===== config.mk =====
export PLATFORM = asap7
export DESIGN_NAME = router_nch_fifo
export DESIGN_NICKNAME = d
export VERILOG_FILES = /design/src/rtl/router_nch_fifo.sv
export SDC_FILE = /design/constraint.sdc
export NUM_CORES = 1
export LEC_CHECK = 0
export BUFFER_PORTS_ARGS = -buffer_cell BUFx4_ASAP7_75t_R
export CORE_MARGIN = 1
export CORE_UTILIZATION = 55
export CORNER = BC
export DETAILED_ROUTE_END_ITERATION = 10
export HOLD_SLACK_MARGIN = 3.0
export PLACE_DENSITY = 0.83
export SETUP_SLACK_MARGIN = 50.0
export SYNTH_ARGS = -nofsm -noshare
export SYNTH_HDL_FRONTEND = slang
export SYNTH_SLANG_ARGS = --single-unit

===== constraint.sdc =====
# times in ps, capacitances in fF
create_clock -name clock -period 450 [get_ports clock]
set_input_delay 112.5 -clock clock [delete_from_list [all_inputs] [get_ports clock]]
set_output_delay 112.5 -clock clock [all_outputs]
set_load 2 [all_outputs]

===== src/rtl/router_nch_fifo.sv =====
// Purpose : byte-serial packet router steering [hdr][payload x len][parity] into NUM_CH FWFT FIFOs.
// Latency : header accepted at cycle T -> vld_chan of its channel high at T+1; err 1 cycle after the bad byte.
// Backpressure: suspend_data_in (from registered state only) holds the sender while the target FIFO is full.
//
// Ports:
//   clock, reset           rising-edge clock, asynchronous active-high reset
//   data, packet_valid     input byte and its qualifier (byte taken iff packet_valid && !suspend_data_in)
//   err                    1-cycle pulse: parity mismatch or illegal address
//   suspend_data_in        1 = byte not taken this cycle, sender holds data
//   channel_data           FIFO head of channel i at [i*DATA_W +: DATA_W], zero while empty
//   vld_chan               channel i FIFO non-empty
//   read_enb               pop channel i head this cycle (ignored when empty)

// Generic first-word-fall-through FIFO used once per output channel.
// Push is dropped when full and pop is dropped when empty, so callers can drive them loosely.
module router_nch_fifo_buf #(
  parameter int W     = 8,
  parameter int DEPTH = 16
) (
  input  logic         clock,
  input  logic         reset,
  input  logic         push,
  input  logic [W-1:0] push_dat,
  input  logic         pop,
  output logic [W-1:0] head_dat,
  output logic         head_vld,
  output logic         full
);
  localparam int PW = $clog2(DEPTH);
  localparam logic [PW:0] FULL_CNT = (PW+1)'(DEPTH);

  logic [W-1:0]  mem [DEPTH];
  logic [PW-1:0] wr_ptr;
  logic [PW-1:0] rd_ptr;
  logic [PW:0]   count;
  logic          push_ok;
  logic          pop_ok;

  assign full     = (count == FULL_CNT);
  assign head_vld = (count != '0);
  assign push_ok  = push && !full;
  assign pop_ok   = pop && head_vld;
  // Gate the head so an empty or freshly reset FIFO shows zero instead of stale storage.
  assign head_dat = head_vld ? mem[rd_ptr] : '0;

  always_ff @(posedge clock or posedge reset) begin
    if (reset) begin
      wr_ptr <= '0;
      rd_ptr <= '0;
      count  <= '0;
    end else begin
      if (push_ok) wr_ptr <= wr_ptr + 1'b1;
      if (pop_ok)  rd_ptr <= rd_ptr + 1'b1;
      case ({push_ok, pop_ok})
        2'b10:   count <= count + 1'b1;
        2'b01:   count <= count - 1'b1;
        default: count <= count;
      endcase
    end
  end

  // Storage needs no reset: the occupancy counter decides what is visible.
  always_ff @(posedge clock) begin
    if (push_ok) mem[wr_ptr] <= push_dat;
  end
endmodule

module router_nch_fifo #(
  parameter int DATA_W     = 8,
  parameter int ADDR_W     = 2,
  parameter int NUM_CH     = 3,
  parameter int FIFO_DEPTH = 16
) (
  input  logic                     clock,
  input  logic                     reset,
  input  logic [DATA_W-1:0]        data,
  input  logic                     packet_valid,
  output logic                     err,
  output logic                     suspend_data_in,
  output logic [NUM_CH*DATA_W-1:0] channel_data,
  output logic [NUM_CH-1:0]        vld_chan,
  input  logic [NUM_CH-1:0]        read_enb
);
  localparam int LEN_W = DATA_W - ADDR_W;
  // One extra bit: illegal packets count len payload bytes plus the parity byte.
  localparam int REM_W = LEN_W + 1;
  localparam logic [ADDR_W:0] NUM_CH_L = (ADDR_W+1)'(NUM_CH);

  typedef enum logic [1:0] {IDLE, PAYLOAD, PARITY, DROP} state_t;

  state_t              state;
  logic [ADDR_W-1:0]   dst;
  logic [DATA_W-1:0]   acc;
  logic [REM_W-1:0]    remain;

  logic [ADDR_W-1:0]   hdr_addr;
  logic [LEN_W-1:0]    hdr_len;
  logic                hdr_legal;
  logic                accept;
  logic                dst_full;
  logic [NUM_CH-1:0]   fifo_full;
  logic [NUM_CH-1:0]   fifo_push;

  assign hdr_addr  = data[ADDR_W-1:0];
  assign hdr_len   = data[DATA_W-1:ADDR_W];
  assign hdr_legal = ({1'b0, hdr_addr} < NUM_CH_L);
  assign accept    = packet_valid && !suspend_data_in;

  always_comb begin
    dst_full = 1'b0;
    for (int i = 0; i < NUM_CH; i++) begin
      if (dst == ADDR_W'(i)) dst_full = fifo_full[i];
    end
  end

  // In IDLE the destination is not known until the header arrives, and suspend
  // must not depend on data, so any full FIFO holds off the next header.
  always_comb begin
    suspend_data_in = 1'b0;
    case (state)
      IDLE:           suspend_data_in = |fifo_full;
      PAYLOAD, PARITY: suspend_data_in = dst_full;
      default:        suspend_data_in = 1'b0;
    endcase
  end

  always_comb begin
    fifo_push = '0;
    for (int i = 0; i < NUM_CH; i++) begin
      if (accept) begin
        if (state == IDLE)
          fifo_push[i] = hdr_legal && (hdr_addr == ADDR_W'(i));
        else if (state == PAYLOAD || state == PARITY)
          fifo_push[i] = (dst == ADDR_W'(i));
      end
    end
  end

  always_ff @(posedge clock or posedge reset) begin
    if (reset) begin
      state  <= IDLE;
      dst    <= '0;
      acc    <= '0;
      remain <= '0;
      err    <= 1'b0;
    end else begin
      err <= 1'b0;
      if (accept) begin
        case (state)
          IDLE: begin
            dst <= hdr_addr;
            acc <= data;
            if (hdr_legal) begin
              remain <= {1'b0, hdr_len};
              state  <= (hdr_len == '0) ? PARITY : PAYLOAD;
            end else begin
              remain <= {1'b0, hdr_len} + REM_W'(1);
              err    <= 1'b1;
              state  <= DROP;
            end
          end
          PAYLOAD: begin
            acc    <= acc ^ data;
            remain <= remain - 1'b1;
            if (remain == REM_W'(1)) state <= PARITY;
          end
          PARITY: begin
            err   <= (data != acc);
            state <= IDLE;
          end
          DROP: begin
            remain <= remain - 1'b1;
            if (remain == REM_W'(1)) state <= IDLE;
          end
          default: state <= IDLE;
        endcase
      end
    end
  end

  for (genvar g = 0; g < NUM_CH; g++) begin : g_ch
    router_nch_fifo_buf #(
      .W     (DATA_W),
      .DEPTH (FIFO_DEPTH)
    ) u_fifo (
      .clock    (clock),
      .reset    (reset),
      .push     (fifo_push[g]),
      .push_dat (data),
      .pop      (read_enb[g]),
      .head_dat (channel_data[g*DATA_W +: DATA_W]),
      .head_vld (vld_chan[g]),
      .full     (fifo_full[g])
    );
  end
endmodule


Yosys cells after proc, flatten, opt, wreduce, memory -nomap -nowiden
Memory sizes are Yosys's and may differ from the RTL's.
Cells that the tools add are included.
{"block": "classes", "mux": 36, "n_eq_ne": 20, "magnitude_cmp": 1, "addsub": 14, "n_div": 0, "n_reduce_logical": 34, "shift": 0, "mul": 0, "bitwise": 1}
{"operator": "5-bit one-hot mux with 2 select lines", "count": 3}
{"operator": "4-bit by 1-bit adder with 4-bit output (second input constant)", "count": 6}
{"operator": "8-bit 2-to-1 mux", "count": 3}
{"operator": "1-bit 2-to-1 mux", "count": 20}
{"operator": "8-bit one-hot mux with 2 select lines", "count": 1}
{"operator": "5-bit by 1-bit adder with 5-bit output (second input constant)", "count": 3}
{"operator": "5-bit == test (second input constant)", "count": 3}
{"operator": "5-bit nonzero test", "count": 3}
{"operator": "5-bit by 1-bit subtractor with 5-bit output (second input constant)", "count": 3}
{"operator": "2-bit == test (second input constant)", "count": 7}
{"operator": "7-bit one-hot mux with 2 select lines", "count": 1}
{"operator": "2-bit by 1-bit == test with 1-bit output (second input constant)", "count": 6}
{"operator": "1-bit logical AND", "count": 10}
{"operator": "2-bit nonzero test", "count": 5}
{"operator": "2-bit 2-to-1 mux", "count": 4}
{"operator": "8-bit != test", "count": 1}
{"operator": "2-bit one-hot mux with 4 select lines", "count": 1}
{"operator": "8-bit bitwise XOR", "count": 1}
{"operator": "6-bit by 1-bit adder with 7-bit output (second input constant)", "count": 1}
{"operator": "7-bit by 1-bit == test with 1-bit output (second input constant)", "count": 1}
{"operator": "7-bit 2-to-1 mux", "count": 1}
{"operator": "7-bit by 1-bit subtractor with 7-bit output (second input constant)", "count": 1}
{"operator": "2-bit zero test", "count": 3}
{"operator": "6-bit zero test", "count": 1}
{"operator": "10 further kinds", "count": 17}
{"block": "totals", "latchBits": 0, "register_bits": 59, "output_inout_bits": 29, "wordCells": 123, "n_memories": 3, "mem_bits_rw": 384, "romBits": 0, "input_bits": 14}
{"name": "g_ch[0].u_fifo.mem", "depth": 16, "width": 8, "rd": 1, "rd_ports_with_merged_regs": 0, "wr": 1, "line_no": "32", "rtl": "logic [W-1:0] mem [DEPTH];"}
{"name": "g_ch[1].u_fifo.mem", "depth": 16, "width": 8, "rd": 1, "rd_ports_with_merged_regs": 0, "wr": 1, "line_no": "32"}
{"name": "g_ch[2].u_fifo.mem", "depth": 16, "width": 8, "rd": 1, "rd_ports_with_merged_regs": 0, "wr": 1, "line_no": "32"}

Depth between registers and ports, before layout
Gate-level depths: netlist of the first run.
{"block": "depth", "ltp_word": 11, "ltp_mapped": 12}

Modules after synthesis
From an unflattened synthesis of the first run, not the netlist that was laid out.
{"block": "unflattened", "cells_unflattened": 2573, "hier_area_um2": 327.963}
{"mod": "router_nch_fifo_buf (g_ch[1].u_fifo ...)", "area_per_inst_um2": 100.762, "n_inst": 2, "cells_each": 793, "seq_area_each_um2": 42.253}
{"mod": "router_nch_fifo_buf (g_ch[0].u_fifo)", "area_per_inst_um2": 101.083, "n_inst": 1, "cells_each": 789, "seq_area_each_um2": 42.253}
{"mod": "router_nch_fifo", "area_per_inst_um2": 25.355, "n_inst": 1, "cells_each": 198, "seq_area_each_um2": 7.582}

Worst setup path after synthesis of the first run
No wires, ideal clock.
{"block": "synth_path", "path_type": "input -> register", "start": "input port data[0]", "end": "register g_ch[1].u_fifo.count[4]", "stages": 11, "slack_ps": 81.8, "t_arrival_ps": 353.5, "n_path_buf": 2, "cell_sequence": "BUFx2 > INVx1 > OA33x2 > OR4x1 > BUFx2 > AND3x1 > FAx1 > AND5x1 > NAND2x1 > NAND2x1 > XNOR2x2"}
{"block": "synth_between", "elab_chain_cells": 7, "elab_cells_between_ends": 10}
{"item": "start: declaration", "line_no": "76", "rtl": "input logic [DATA_W-1:0] data,"}
{"item": "2-bit less-than comparator / 2-bit by 1-bit == test with 1-bit output (equally long branches)", "line_no": "106, 132"}
{"item": "1-bit logical AND (*)", "line_no": "132", "rtl": "fifo_push[i] = hdr_legal && (hdr_addr == ADDR_W'(i));"}
{"item": "1-bit 2-to-1 mux (*)", "line_no": "131", "rtl": "if (state == IDLE)"}
{"item": "1-bit 2-to-1 mux (*)", "line_no": "130", "rtl": "if (accept) begin"}
{"item": "1-bit logical AND (*)", "line_no": "41", "rtl": "assign push_ok = push && !full;"}
{"item": "2-bit by 1-bit == test with 1-bit output / 2-bit == test (equally long branches)", "line_no": "54", "rtl": "case ({push_ok, pop_ok})"}
{"item": "5-bit one-hot mux with 2 select lines / 2-bit nonzero test (equally long branches)"}
{"item": "end signal: assignment", "line_no": "55", "rtl": "2'b10: count <= count + 1'b1;"}
{"item": "end signal: assignment", "line_no": "56", "rtl": "2'b01: count <= count - 1'b1;"}
{"item": "end signal: assignment", "line_no": "57", "rtl": "default: count <= count;"}
{"item": "end: declaration", "line_no": "35", "rtl": "logic [PW:0] count;"}
Every way passes the cells marked *; elsewhere a longest branch is shown, timed or not.
A chain may end at the register's enable or synchronous reset.

Worst setup path in the final report of the first run
{"block": "layout_path", "start": "register g_ch[0].u_fifo.rd_ptr[1]", "end": "output port channel_data[7]"}
{"block": "layout_between", "elab_chain_cells": 2}
{"item": "start: declaration", "line_no": "34", "rtl": "logic [PW-1:0] rd_ptr;"}
{"item": "start signal: assignment", "line_no": "53", "rtl": "if (pop_ok) rd_ptr <= rd_ptr + 1'b1;"}
{"item": "memory 16 x 8 bit"}
{"item": "8-bit 2-to-1 mux", "line_no": "44", "rtl": "assign head_dat = head_vld ? mem[rd_ptr] : '0;"}
{"item": "end: declaration", "line_no": "80", "rtl": "output logic [NUM_CH*DATA_W-1:0] channel_data,"}
No other way between the ends.

==> impl_metrics.yaml, run 1 <==
run_status:
  outcome: "completed"
critical_path:
  critical_path.slowest_cell: "DFFASRHQNx1"
  critical_path_buf_inv_count: 4
  path_class: "reg2out"
  endpoint_kind: "primary output"
  crit_fanout: 17
  critPathLaunchType: "register"
  crit_family: "buffers and inverters"
  reg2reg_to: "g_ch[0].u_fifo.count[4]"
  worstPathRequired_ps: 338
  reg2reg_slack_ps: 104
  crit_path_cell_trace: "BUFx6f, BUFx16f, BUFx6f, NAND2x1, OA211x2, OR3x1, AND3x1, OA21x2, BUFx4"
  worst_path_most_repeated_cell: "BUFx6f"
  rr_worst_depth: 12
  reg2reg_from: "state[1]"
  crit_path_max_incr_delay_ps: 43
  critical_path_arrival_ps: 287
clock_tree:
  htree_num_levels: 1
  cts_sinks: 443
  cts.root.buffer_cell: "BUFx8"
  ctsLongestPathBuffers: 3
  clk-insertion-delay-late_ps: 75
  cts_hold_buffers: 0
  cts_tree: "built"
  cts_buffers: 24
  clk_pin_slew_worst_paths_ps: 14
power:
  power_mw: 7.15
  switchingPower_mw: 2.45
  cell_internal_pwr_mw: 4.71
  netSwitchingFraction_pct: 34.2
  clock_power_share_pct: 16.1
  leakage_nw: 213
  power_per_cell_area_nw_per_um2: 21300
  sequentialPowerShare_pct: 36.5
  power.ir.vdd_worst_v: 0.00695
  comb_power_share_pct: 47.4
die:
  num_io_pins: 43
  placement_rows: 89
  core_um2: 583
  floorplan.die_area_um2: 692
  die_x_um: 26.3
  initial_core_utilization_pct: 55.8
  chipHeight_um: 26.3
worst_hold_path:
  worst_hold_startpoint: "remain[5]"
  worstHoldEndpoint: "remain[5]"
  hold_depth: 1
  hp-class: "reg2reg"
timing:
  setup_viol: 0
  min_period_ps: 400
  relSlewSlack_pct: 28.6
  timing_worst_slew_pin_value_ps: 228
  slew_viol_final: 0
  hold_viol: 0
  setup_repair_after_global_routing_missed_its_margin: "yes"
  clock.fmax_mhz: 2500
  worst_clock_skew_ps: 9.58
  period_utilization_pct: 88.8
  finalSetupTns_ps: 0
global_route:
  groute.usage.overall_pct: 10.6
  grt_first_pass_wirelength_um: 9880
  grt_start_max_net_pins: 75
  grt_pass1_vias: 19600
  grt.overflow.total: 0
placed_design:
  port_buffers: 42
  place.detailed.hpwl_um: 3890
  finalWeightedCongestion: 0.560
logic_synthesis:
  synth-compound-area-share_pct: 21.7
  synth_simple_gate_area_share_pct: 25.3
  syn_area_um2: 325
  xor_xnor_fraction_of_synth_area_pct: 2.32
  netlist-cell-type-count: 37
  yosysSeqAreaShare_pct: 41.3
  avgSynthCellArea_um2: 0.125
  combinational_family_with_the_most_area_after_synthesis: "simple AND/OR/NAND/NOR gates"
  yosys_warning_total: 1
  synth_seq_cells: 443
  instance_count_of_the_mapped_netlist: 2595
  synth_adder_area_share_pct: 0.188
final_layout:
  post_route_cells_drive_above_1_share_pct: 24.0
  antenna-diode-count: 0
  final_cell_mix: "DFFHQNx1, NAND2x1, AO21x1"
  final_common_cell: "DFFHQNx1"
  area_growth_pct: 3.53
  nNetsFinal: 2554
  fillCellCount: 2689
detailed_routing:
  routed_wire_per_std_cell_um: 2.35
  detailedRoute.firstPassIterationCount: 4
  violation_count_after_the_first_detailed_routing_iteration: 547
  routed_via_density: 8.14
  post_drt_antenna_nets: 0
  wirelength_um: 6430
  detailroute.via_count: 22200
  remaining_drc_errors: 0
run:
  max_capacitance_violation_total: 0
## power by group through the flow
stage | Sequential (mW) | Combinational (mW) | Clock [mW]
6_report | 2.61 | 3.39 | 1.15
5_1_grt | 2.63 | 3.51 | 1.20
4_1_cts | 2.61 | 3.28 | 1.16
3_5_place_dp | 2.68 | 3.16 | 0
3_3_place_gp | 2.67 | 3.13 | 0
2_1_floorplan | 2.61 | 2.85 | 0
## sequential cells by signal, indices dropped and copies added (netlist names)
name and cells:
dst 2, state 2, g_ch.u_fifo.rd_ptr 12, err 1, remain 7, acc 8
g_ch.u_fifo.wr_ptr 12, g_ch.u_fifo.mem 384, g_ch.u_fifo.count 15
## what timing repair did
| action | in CTS | in global routing |
|---|---|---|
| pin swaps | 0 | 6 |
| gates resized for setup | 22 | 29 |
| endpoints found under the setup margin | 25 | 20 |
| setup buffers | 11 | 11 |
| gates cloned | 5 | 7 |
## per-layer routing
| metal | GRT usage (%) | wire [um] | vias to the layer above |
|---|---|---|---|
| M1 | - | - | 8425 |
| M2 | 25.7 | 2310 | 12200 |
| M3 | 23.0 | 3280 | 1510 |
| M4 | 1.52 | 746 | 74 |
| M5 | 1.12 | 94 | 0 |
| M6 | 0 | 0 | 0 |
| M7 | 0 | 0 | - |
## cells by family (layout without fill, tap and decap cells)
kind of cell    count (synthesis)  count (layout)
simple gates                  915             916
xor+xnor                       47              47
flops                         443             443
buf+inv                       484             385
other cells                     1              59
compound gates                702             702
fa+ha+maj                       3               3
## final cells by class
type	count	area, um^2	area share [%]
Multi-Input combinational cell	1668	161	47.9
Sequential cell	443	134	39.9
Timing Repair Buffer	94	11.5	3.41
Inverter	247	11.0	3.27
Clock buffer	39	9.91	2.95
Tap cell	178	5.19	1.54
Tie cell	59	2.58	0.767
Clock inverter	5	0.700	0.208
## worst register-to-register path, stage by stage, from the launching register on
cell,delay [ps]
DFFASRHQNx1,42
BUFx6f,18
BUFx3,18
AND2x4,24
AO21x1,20
AO33x2,33
OR4x1,50
AND3x1,26
FAx1,30
OR4x1,21
NOR2x1,7
AO21x1,19
XNOR2x2,21
## worst max-delay path by stage
stage,from,end,depth (start not counted)
6_report,g_ch[0].u_fifo.rd_ptr[1],channel_data[7],9
5_1_grt,g_ch[0].u_fifo.rd_ptr[1],channel_data[2],9
4_1_cts,g_ch[2].u_fifo.count[2],suspend_data_in,6
3_5_place_dp,data[1],g_ch[2].u_fifo.mem[15][6],7
3_3_place_gp,data[0],g_ch[1].u_fifo.count[4],10
2_1_floorplan,data[0],g_ch[1].u_fifo.count[4],11
## per-stage QoR
stage | hold slack (ps) | worst slack (ps) | instances | util, % | instance area [um^2]
floorplan | 37.1 | 81.8 | 2653 | - | 328
global placement | 38.5 | 71.8 | 2655 | 55.0 | 321
detailed placement | 40.0 | 68.3 | 2655 | 55.0 | 321
CTS | 40.1 | 41.6 | 2715 | 57.3 | 334
global route | 41.0 | 44.9 | 2733 | 57.8 | 337
finish | 41.0 | 50.4 | 2733 | 57.8 | 337
## synthesized netlist by cell type
cell	n	share of area (%)
NAND2x1	325	8.7
NOR2x1	264	7.1
DFFASRHQNx1	59	6.9
AND2x2	51	1.4
OA21x2	151	4.7
BUFx2	170	3.8
AO33x2	4	0.18
OR3x1	111	3.0
AO22x1	2	0.081
AND5x1	7	0.25
OR5x1	3	0.11
OA33x2	4	0.18
TIEHIx1	1	0.013
INVx2	1	0.018
BUFx6f	4	0.18
INVx1	246	3.3
OR2x6	1	0.054
AOI21x1	14	0.50
OA211x2	196	7.0
FAx1	3	0.19
OR4x1	30	0.94
XOR2x2	6	0.30
XNOR2x2	41	2.0
AO21x1	320	8.6
OAI22x1	1	0.045
DFFHQNx1	384	34
AND3x1	63	1.7
OR2x2	8	0.22
BUFx4f	1	0.036
AND4x1	45	1.4
AND5x2	3	0.27
OAI21x1	9	0.32
AND2x4	3	0.13
NAND2x2	1	0.045
BUFx12f	1	0.081
AOI22x1	1	0.045
BUFx3	61	1.6
Note: power is estimated with default switching activity, not from simulation.
==> inputs of run 2 (changes only) <==
--- a/config.mk
+++ b/config.mk
@@ -6,12 +6,14 @@
 export NUM_CORES = 1
 export LEC_CHECK = 0
 export BUFFER_PORTS_ARGS = -buffer_cell BUFx4_ASAP7_75t_R
-export CORE_MARGIN = 1
-export CORE_UTILIZATION = 55
+export CELL_PAD_IN_SITES_DETAIL_PLACEMENT = 0
+export CELL_PAD_IN_SITES_GLOBAL_PLACEMENT = 1
+export CORE_MARGIN = 2
+export CORE_UTILIZATION = 51
 export CORNER = BC
 export DETAILED_ROUTE_END_ITERATION = 10
 export HOLD_SLACK_MARGIN = 3.0
-export PLACE_DENSITY = 0.83
+export PLACE_DENSITY = 0.92
 export SETUP_SLACK_MARGIN = 50.0
 export SYNTH_ARGS = -nofsm -noshare
 export SYNTH_HDL_FRONTEND = slang
==> run 2 against run 1 <==
Register-to-register slack got worse by 23 ps. Cell area up 0.47%. Clock power about the same. Die area up 24%. Cell count rose by 1.8%. Sequential share of layout area down 0.19 points. Sequential power barely moved. Sequential cell count is the same. Total power about the same. Clock-buffer cell count down 1. Core utilization shrank 3.7 points. First-iteration DRC count up 4.4%.
==> impl_metrics.yaml, run 2 (synthesis gave the netlist of run 1 again) <==
detailed_routing:
  detailedRoute.firstPassIterationCount: 4
  detailroute.via_count: 22000
  routed_via_density: 7.89
  route.m3.wl_um: 3320
  routed.top_layer: "M7"
  routed_wire_per_std_cell_um: 2.37
  remaining_drc_errors: 0
  violation_count_after_the_first_detailed_routing_iteration: 571
  dr_wl_m4_um: 642
  wirelength_um: 6600
  post_drt_antenna_nets: 0
  wl_m2_um: 2530
power:
  switchingPower_mw: 2.46
  power.ir.vdd_worst_v: 0.00755
  clock_power_share_pct: 16.2
  cell_internal_pwr_mw: 4.69
  leakage_nw: 213
  netSwitchingFraction_pct: 34.4
  power_per_cell_area_nw_per_um2: 21100
  comb_power_share_pct: 47.3
  power_mw: 7.15
  sequentialPowerShare_pct: 36.6
clock_tree:
  cts_sinks: 443
  clk-insertion-delay-late_ps: 74
  cts_tree: "built"
  htree_num_levels: 1
  cts_hold_buffers: 0
  clk_pin_slew_worst_paths_ps: 14
  cts_buffers: 24
  cts.root.buffer_cell: "BUFx8"
  ctsLongestPathBuffers: 3
timing:
  finalSetupTns_ps: 0
  setup_repair_after_global_routing_missed_its_margin: "yes"
  clock.fmax_mhz: 2520
  setup_viol: 0
  period_utilization_pct: 88.3
  hold_viol: 0
  worst_clock_skew_ps: 8.02
  min_period_ps: 397
  relSlewSlack_pct: 28.8
  slew_viol_final: 0
  timing_worst_slew_pin_value_ps: 228
final_layout:
  layout.cell_area.non_filler_um2: 338
  sequential_area_um2: 134
  layout_top_registers: "g_ch.u_fifo.mem x384, g_ch.u_fifo.count x15"
  largest_register_ffs: 384
  post_layout_nonfiller_instances: 2783
  antenna-diode-count: 0
  final_common_cell: "DFFHQNx1"
  fillCellCount: 2996
  post_route_cells_drive_above_1_share_pct: 24.4
  area_growth_pct: 4.02
  multi_input_comb_area_um2: 162
  final_cell_mix: "DFFHQNx1, AO21x1, NAND2x1"
  nNetsFinal: 2551
  register_name_with_the_most_flops: "g_ch.u_fifo.mem"
run_status:
  outcome: "completed"
critical_path:
  crit_path_cell_trace: "BUFx3, OA211x2, OR3x1, AND3x1, OA21x2, BUFx4"
  critical_path_buf_inv_count: 2
  path_class: "reg2out"
  critical_path_arrival_ps: 285
  critical_path.slowest_cell: "DFFASRHQNx1"
  critPathLaunchType: "register"
  crit_fanout: 34
  crit_family: "compound AO/OA/AOI/OAI gates"
  crit_path_max_incr_delay_ps: 49
  worstPathRequired_ps: 338
  endpoint_kind: "primary output"
global_route:
  grt_start_max_net_pins: 75
  groute.usage.overall_pct: 8.66
  grt_pass1_vias: 19500
  grt.overflow.total: 0
  grt_first_pass_wirelength_um: 9990
die:
  initial_core_utilization_pct: 52.0
  floorplan.die_area_um2: 855
  core_um2: 625
  die_x_um: 29.2
  num_io_pins: 43
  chipHeight_um: 29.2
  placement_rows: 92
placed_design:
  finalWeightedCongestion: 0.553
  port_buffers: 42
  postPlaceCellArea_um2: 322
  dp.cells: 2709
  place.detailed.hpwl_um: 3970
run:
  max_capacitance_violation_total: 0
worst_hold_path:
  hp-class: "reg2reg"
[run 2: changes by cell type in the layout (fill, tap and decap cells not counted), sizes merged]
cell / previous run / this run
BUF: 133 / 129
INV: 251 / 252
[run 2: through the flow]
step / hold slack (ps) / utilization [%] / worst slack (ps)
CTS: 40.2 / 53.5 / 46.6
global placement: 38.7 / 51.5 / 54.0
detailed placement: 40.1 / 51.5 / 49.1
finish: 40.9 / 54.1 / 52.8
global route: 41.4 / 54.1 / 46.5
floorplan: 37.1 / - / 81.8
[run 2: layout make-up]
cell class	count	area share, %
clock buffer	38	2.91
sequential	443	39.7
tie	59	0.763
inverter	247	3.26
multi-input combinational	1668	47.9
timing repair buffer	91	3.20
tap	231	1.99
clock inverter	6	0.220
[run 2: what timing repair did]
action                                  CTS  global route
resized for setup                        36            48
setup buffers                            13             6
pin swaps                                 0            22
endpoints found under the setup margin   25            20
gates cloned                              2             9
[run 2: metal layers]
metal  vias to the layer above  global-route usage [%]
M1                        8419                       -
M3                        1240                    18.4
M6                           2                       0
M7                           -                  0.0260
M2                       12200                    20.9
M5                           2                    1.11
M4                          92                    1.41
[run 2: power groups by stage]
| stage | Sequential, mW | Clock (mW) | Combinational [mW] |
|---|---|---|---|
| finish | 2.61 | 1.15 | 3.38 |
| detailed placement | 2.68 | 0 | 3.17 |
| CTS | 2.61 | 1.16 | 3.25 |
| floorplan | 2.61 | 0 | 2.85 |
| global route | 2.64 | 1.20 | 3.51 |
| global placement | 2.67 | 0 | 3.14 |
[run 2: worst paths after layout]
kind / slack (ps) / to / startpoint / cells after the start
worst max register to register: 81 / g_ch[0].u_fifo.count[4] / state[0] / 12
worst min-delay path: 41 / remain[5] / remain[5] / 1
min in group asynchronous: 83 / g_ch[2].u_fifo.rd_ptr[0] / reset / 2
worst min register to register: 41 / remain[5] / remain[5] / 1
worst max-delay path: 53 / channel_data[9] / g_ch[1].u_fifo.rd_ptr[0] / 6
max in group asynchronous: 310 / acc[6] / reset / 2
==> inputs of run 3 (changes only) <==
==> constraint.sdc (replaced) <==
# times in ps, capacitances in fF
create_clock -name clock -period 450 [get_ports clock]
set_input_delay 22.5 -clock clock [delete_from_list [all_inputs] [get_ports clock]]
set_output_delay 22.5 -clock clock [all_outputs]
set_load 2 [all_outputs]
==> run 3 against run 2 <==
First-iteration DRC count down 11%. Cell area down 1.6%. Sequential share of layout area up 0.64 points. Register-to-register slack worse by 3 ps. Core utilization down 0.86 points.
==> impl_metrics.yaml, run 3 (synthesis gave the netlist of run 1 again) <==
critical_path:
  critical_path_buf_inv_count: 2
  critical_path_arrival_ps: 350
  critPathLaunchType: "register"
  crit_fanout: 45
  reg2reg_slack_ps: 78
  reg2reg_from: "state[1]"
  crit_path_cell_trace: "NAND2x2, OA21x2, OA33x2, AND2x4, INVx2, BUFx4"
  critical_path.slowest_cell: "DFFASRHQNx1"
  crit_path_max_incr_delay_ps: 74
  path_class: "reg2out"
  endpoint_kind: "primary output"
  rr_worst_depth: 8
  cp-startpoint: "state[1]"
  reg2reg_to: "g_ch[0].u_fifo.mem[6][4]"
  worstPathRequired_ps: 428
  crit_family: "buffers and inverters"
timing:
  setup_viol: 0
  hold_viol: 0
  timing_worst_slew_pin_value_ps: 217
  setup_repair_after_global_routing_missed_its_margin: "no"
  period_utilization_pct: 82.9
  finalSetupTns_ps: 0
  clock.fmax_mhz: 2680
  worst_clock_skew_ps: 8.52
  relSlewSlack_pct: 32.1
  min_period_ps: 373
  slew_viol_final: 0
final_layout:
  largest_register_ffs: 384
  fillCellCount: 3042
  area_growth_pct: 2.37
  register_name_with_the_most_flops: "g_ch.u_fifo.mem"
  final_cell_mix: "DFFHQNx1, NAND2x1, AO21x1"
  multi_input_comb_area_um2: 161
  nNetsFinal: 2532
  layout_top_registers: "g_ch.u_fifo.mem x384, g_ch.u_fifo.count x15"
  post_route_cells_drive_above_1_share_pct: 23.3
  antenna-diode-count: 0
  final_common_cell: "DFFHQNx1"
  sequential_area_um2: 134
clock_tree:
  ctsLongestPathBuffers: 3
  cts_tree: "built"
  clk_pin_slew_worst_paths_ps: 15
  htree_num_levels: 1
  clk-insertion-delay-late_ps: 74
  postCtsSetupBuffers: 0
  cts_buffers: 24
  cts_sinks: 443
  cts.root.buffer_cell: "BUFx8"
detailed_routing:
  routed_via_density: 7.84
  detailroute.via_count: 21700
  remaining_drc_errors: 0
  routed_wire_per_std_cell_um: 2.31
  violation_count_after_the_first_detailed_routing_iteration: 506
  wirelength_um: 6400
  detailedRoute.firstPassIterationCount: 5
  post_drt_antenna_nets: 0
die:
  initial_core_utilization_pct: 52.0
  chipHeight_um: 29.2
  placement_rows: 92
  num_io_pins: 43
  core_um2: 625
  die_x_um: 29.2
  floorplan.die_area_um2: 855
power:
  power.ir.vdd_worst_v: 0.00693
  cell_internal_pwr_mw: 4.54
  clock_power_share_pct: 16.1
  switchingPower_mw: 2.40
  netSwitchingFraction_pct: 34.6
  power_per_cell_area_nw_per_um2: 20900
  leakage_nw: 207
  comb_power_share_pct: 45.5
  power_mw: 6.94
  sequentialPowerShare_pct: 38.4
worst_hold_path:
  hold_depth: 2
  hp-class: "in2reg"
  worstHoldEndpoint: "g_ch[1].u_fifo.mem[3][2]"
  worst_hold_startpoint: "data[2]"
placed_design:
  place.detailed.hpwl_um: 3940
  finalWeightedCongestion: 0.563
  port_buffers: 42
run:
  max_capacitance_violation_total: 0
global_route:
  grt.overflow.total: 0
  grt_pass1_vias: 19300
  grt_first_pass_wirelength_um: 9960
  grt_start_max_net_pins: 131
  groute.usage.overall_pct: 8.63
run_status:
  outcome: "completed"
## run 3: cell count changes in the layout (fill, tap and decap cells not counted), sizes merged
| cell | previous run | this run |
|---|---|---|
| AND2 | 55 | 54 |
| INV | 252 | 255 |
| BUF | 129 | 108 |
## run 3: power by group through the flow
stage / logic, mW / clock network, mW / registers [mW]
finish: 3.16 / 1.12 / 2.66
global route: 3.28 / 1.17 / 2.69
CTS: 3.15 / 1.12 / 2.66
detailed placement: 3.13 / 0 / 2.71
global placement: 3.11 / 0 / 2.71
floorplan: 2.85 / 0 / 2.61
## run 3: area by class of cell
type	instances	share of cell area [%]
multi-input cells	1667	48.4
flip-flops and latches	443	40.4
inverters	247	3.26
clock buffers	35	2.73
repair buffers	73	2.09
well taps	231	2.02
tie cells	59	0.775
clock inverters	9	0.315
## run 3: timing repair
action,CTS,global route
endpoints found under the setup margin,0,8
gates resized for setup,0,1
hold endpoints to repair,81,1
hold buffers,17,1
## run 3: metrics by stage
stage	instances	utilization, %	hold slack [ps]	worst slack, ps	cell area [um^2]
floorplan	2653	-	37.1	146	328
global placement	2702	51.4	38.7	94.7	321
detailed placement	2702	51.4	38.9	88.4	321
CTS	2763	53.2	3.61	52.9	333
global route	2764	53.2	3.76	62.7	333
finish	2764	53.2	6.36	77.0	333
## run 3: routing by layer
metal / global-route usage [%] / wire length [um]
M5: 1.15 / 106
M6: 0 / 0
M4: 1.34 / 645
M3: 17.8 / 3150
M2: 21.5 / 2490
M7: 0 / 0
## run 3: worst max-delay path by stage
stage	end	cells past startpoint	slack, ps
2_1_floorplan	g_ch[1].u_fifo.count[4]	12	146
3_3_place_gp	g_ch[1].u_fifo.mem[4][6]	8	95
3_5_place_dp	g_ch[0].u_fifo.mem[6][2]	8	88
4_1_cts	channel_data[1]	7	53
5_1_grt	suspend_data_in	6	63
6_report	suspend_data_in	6	77
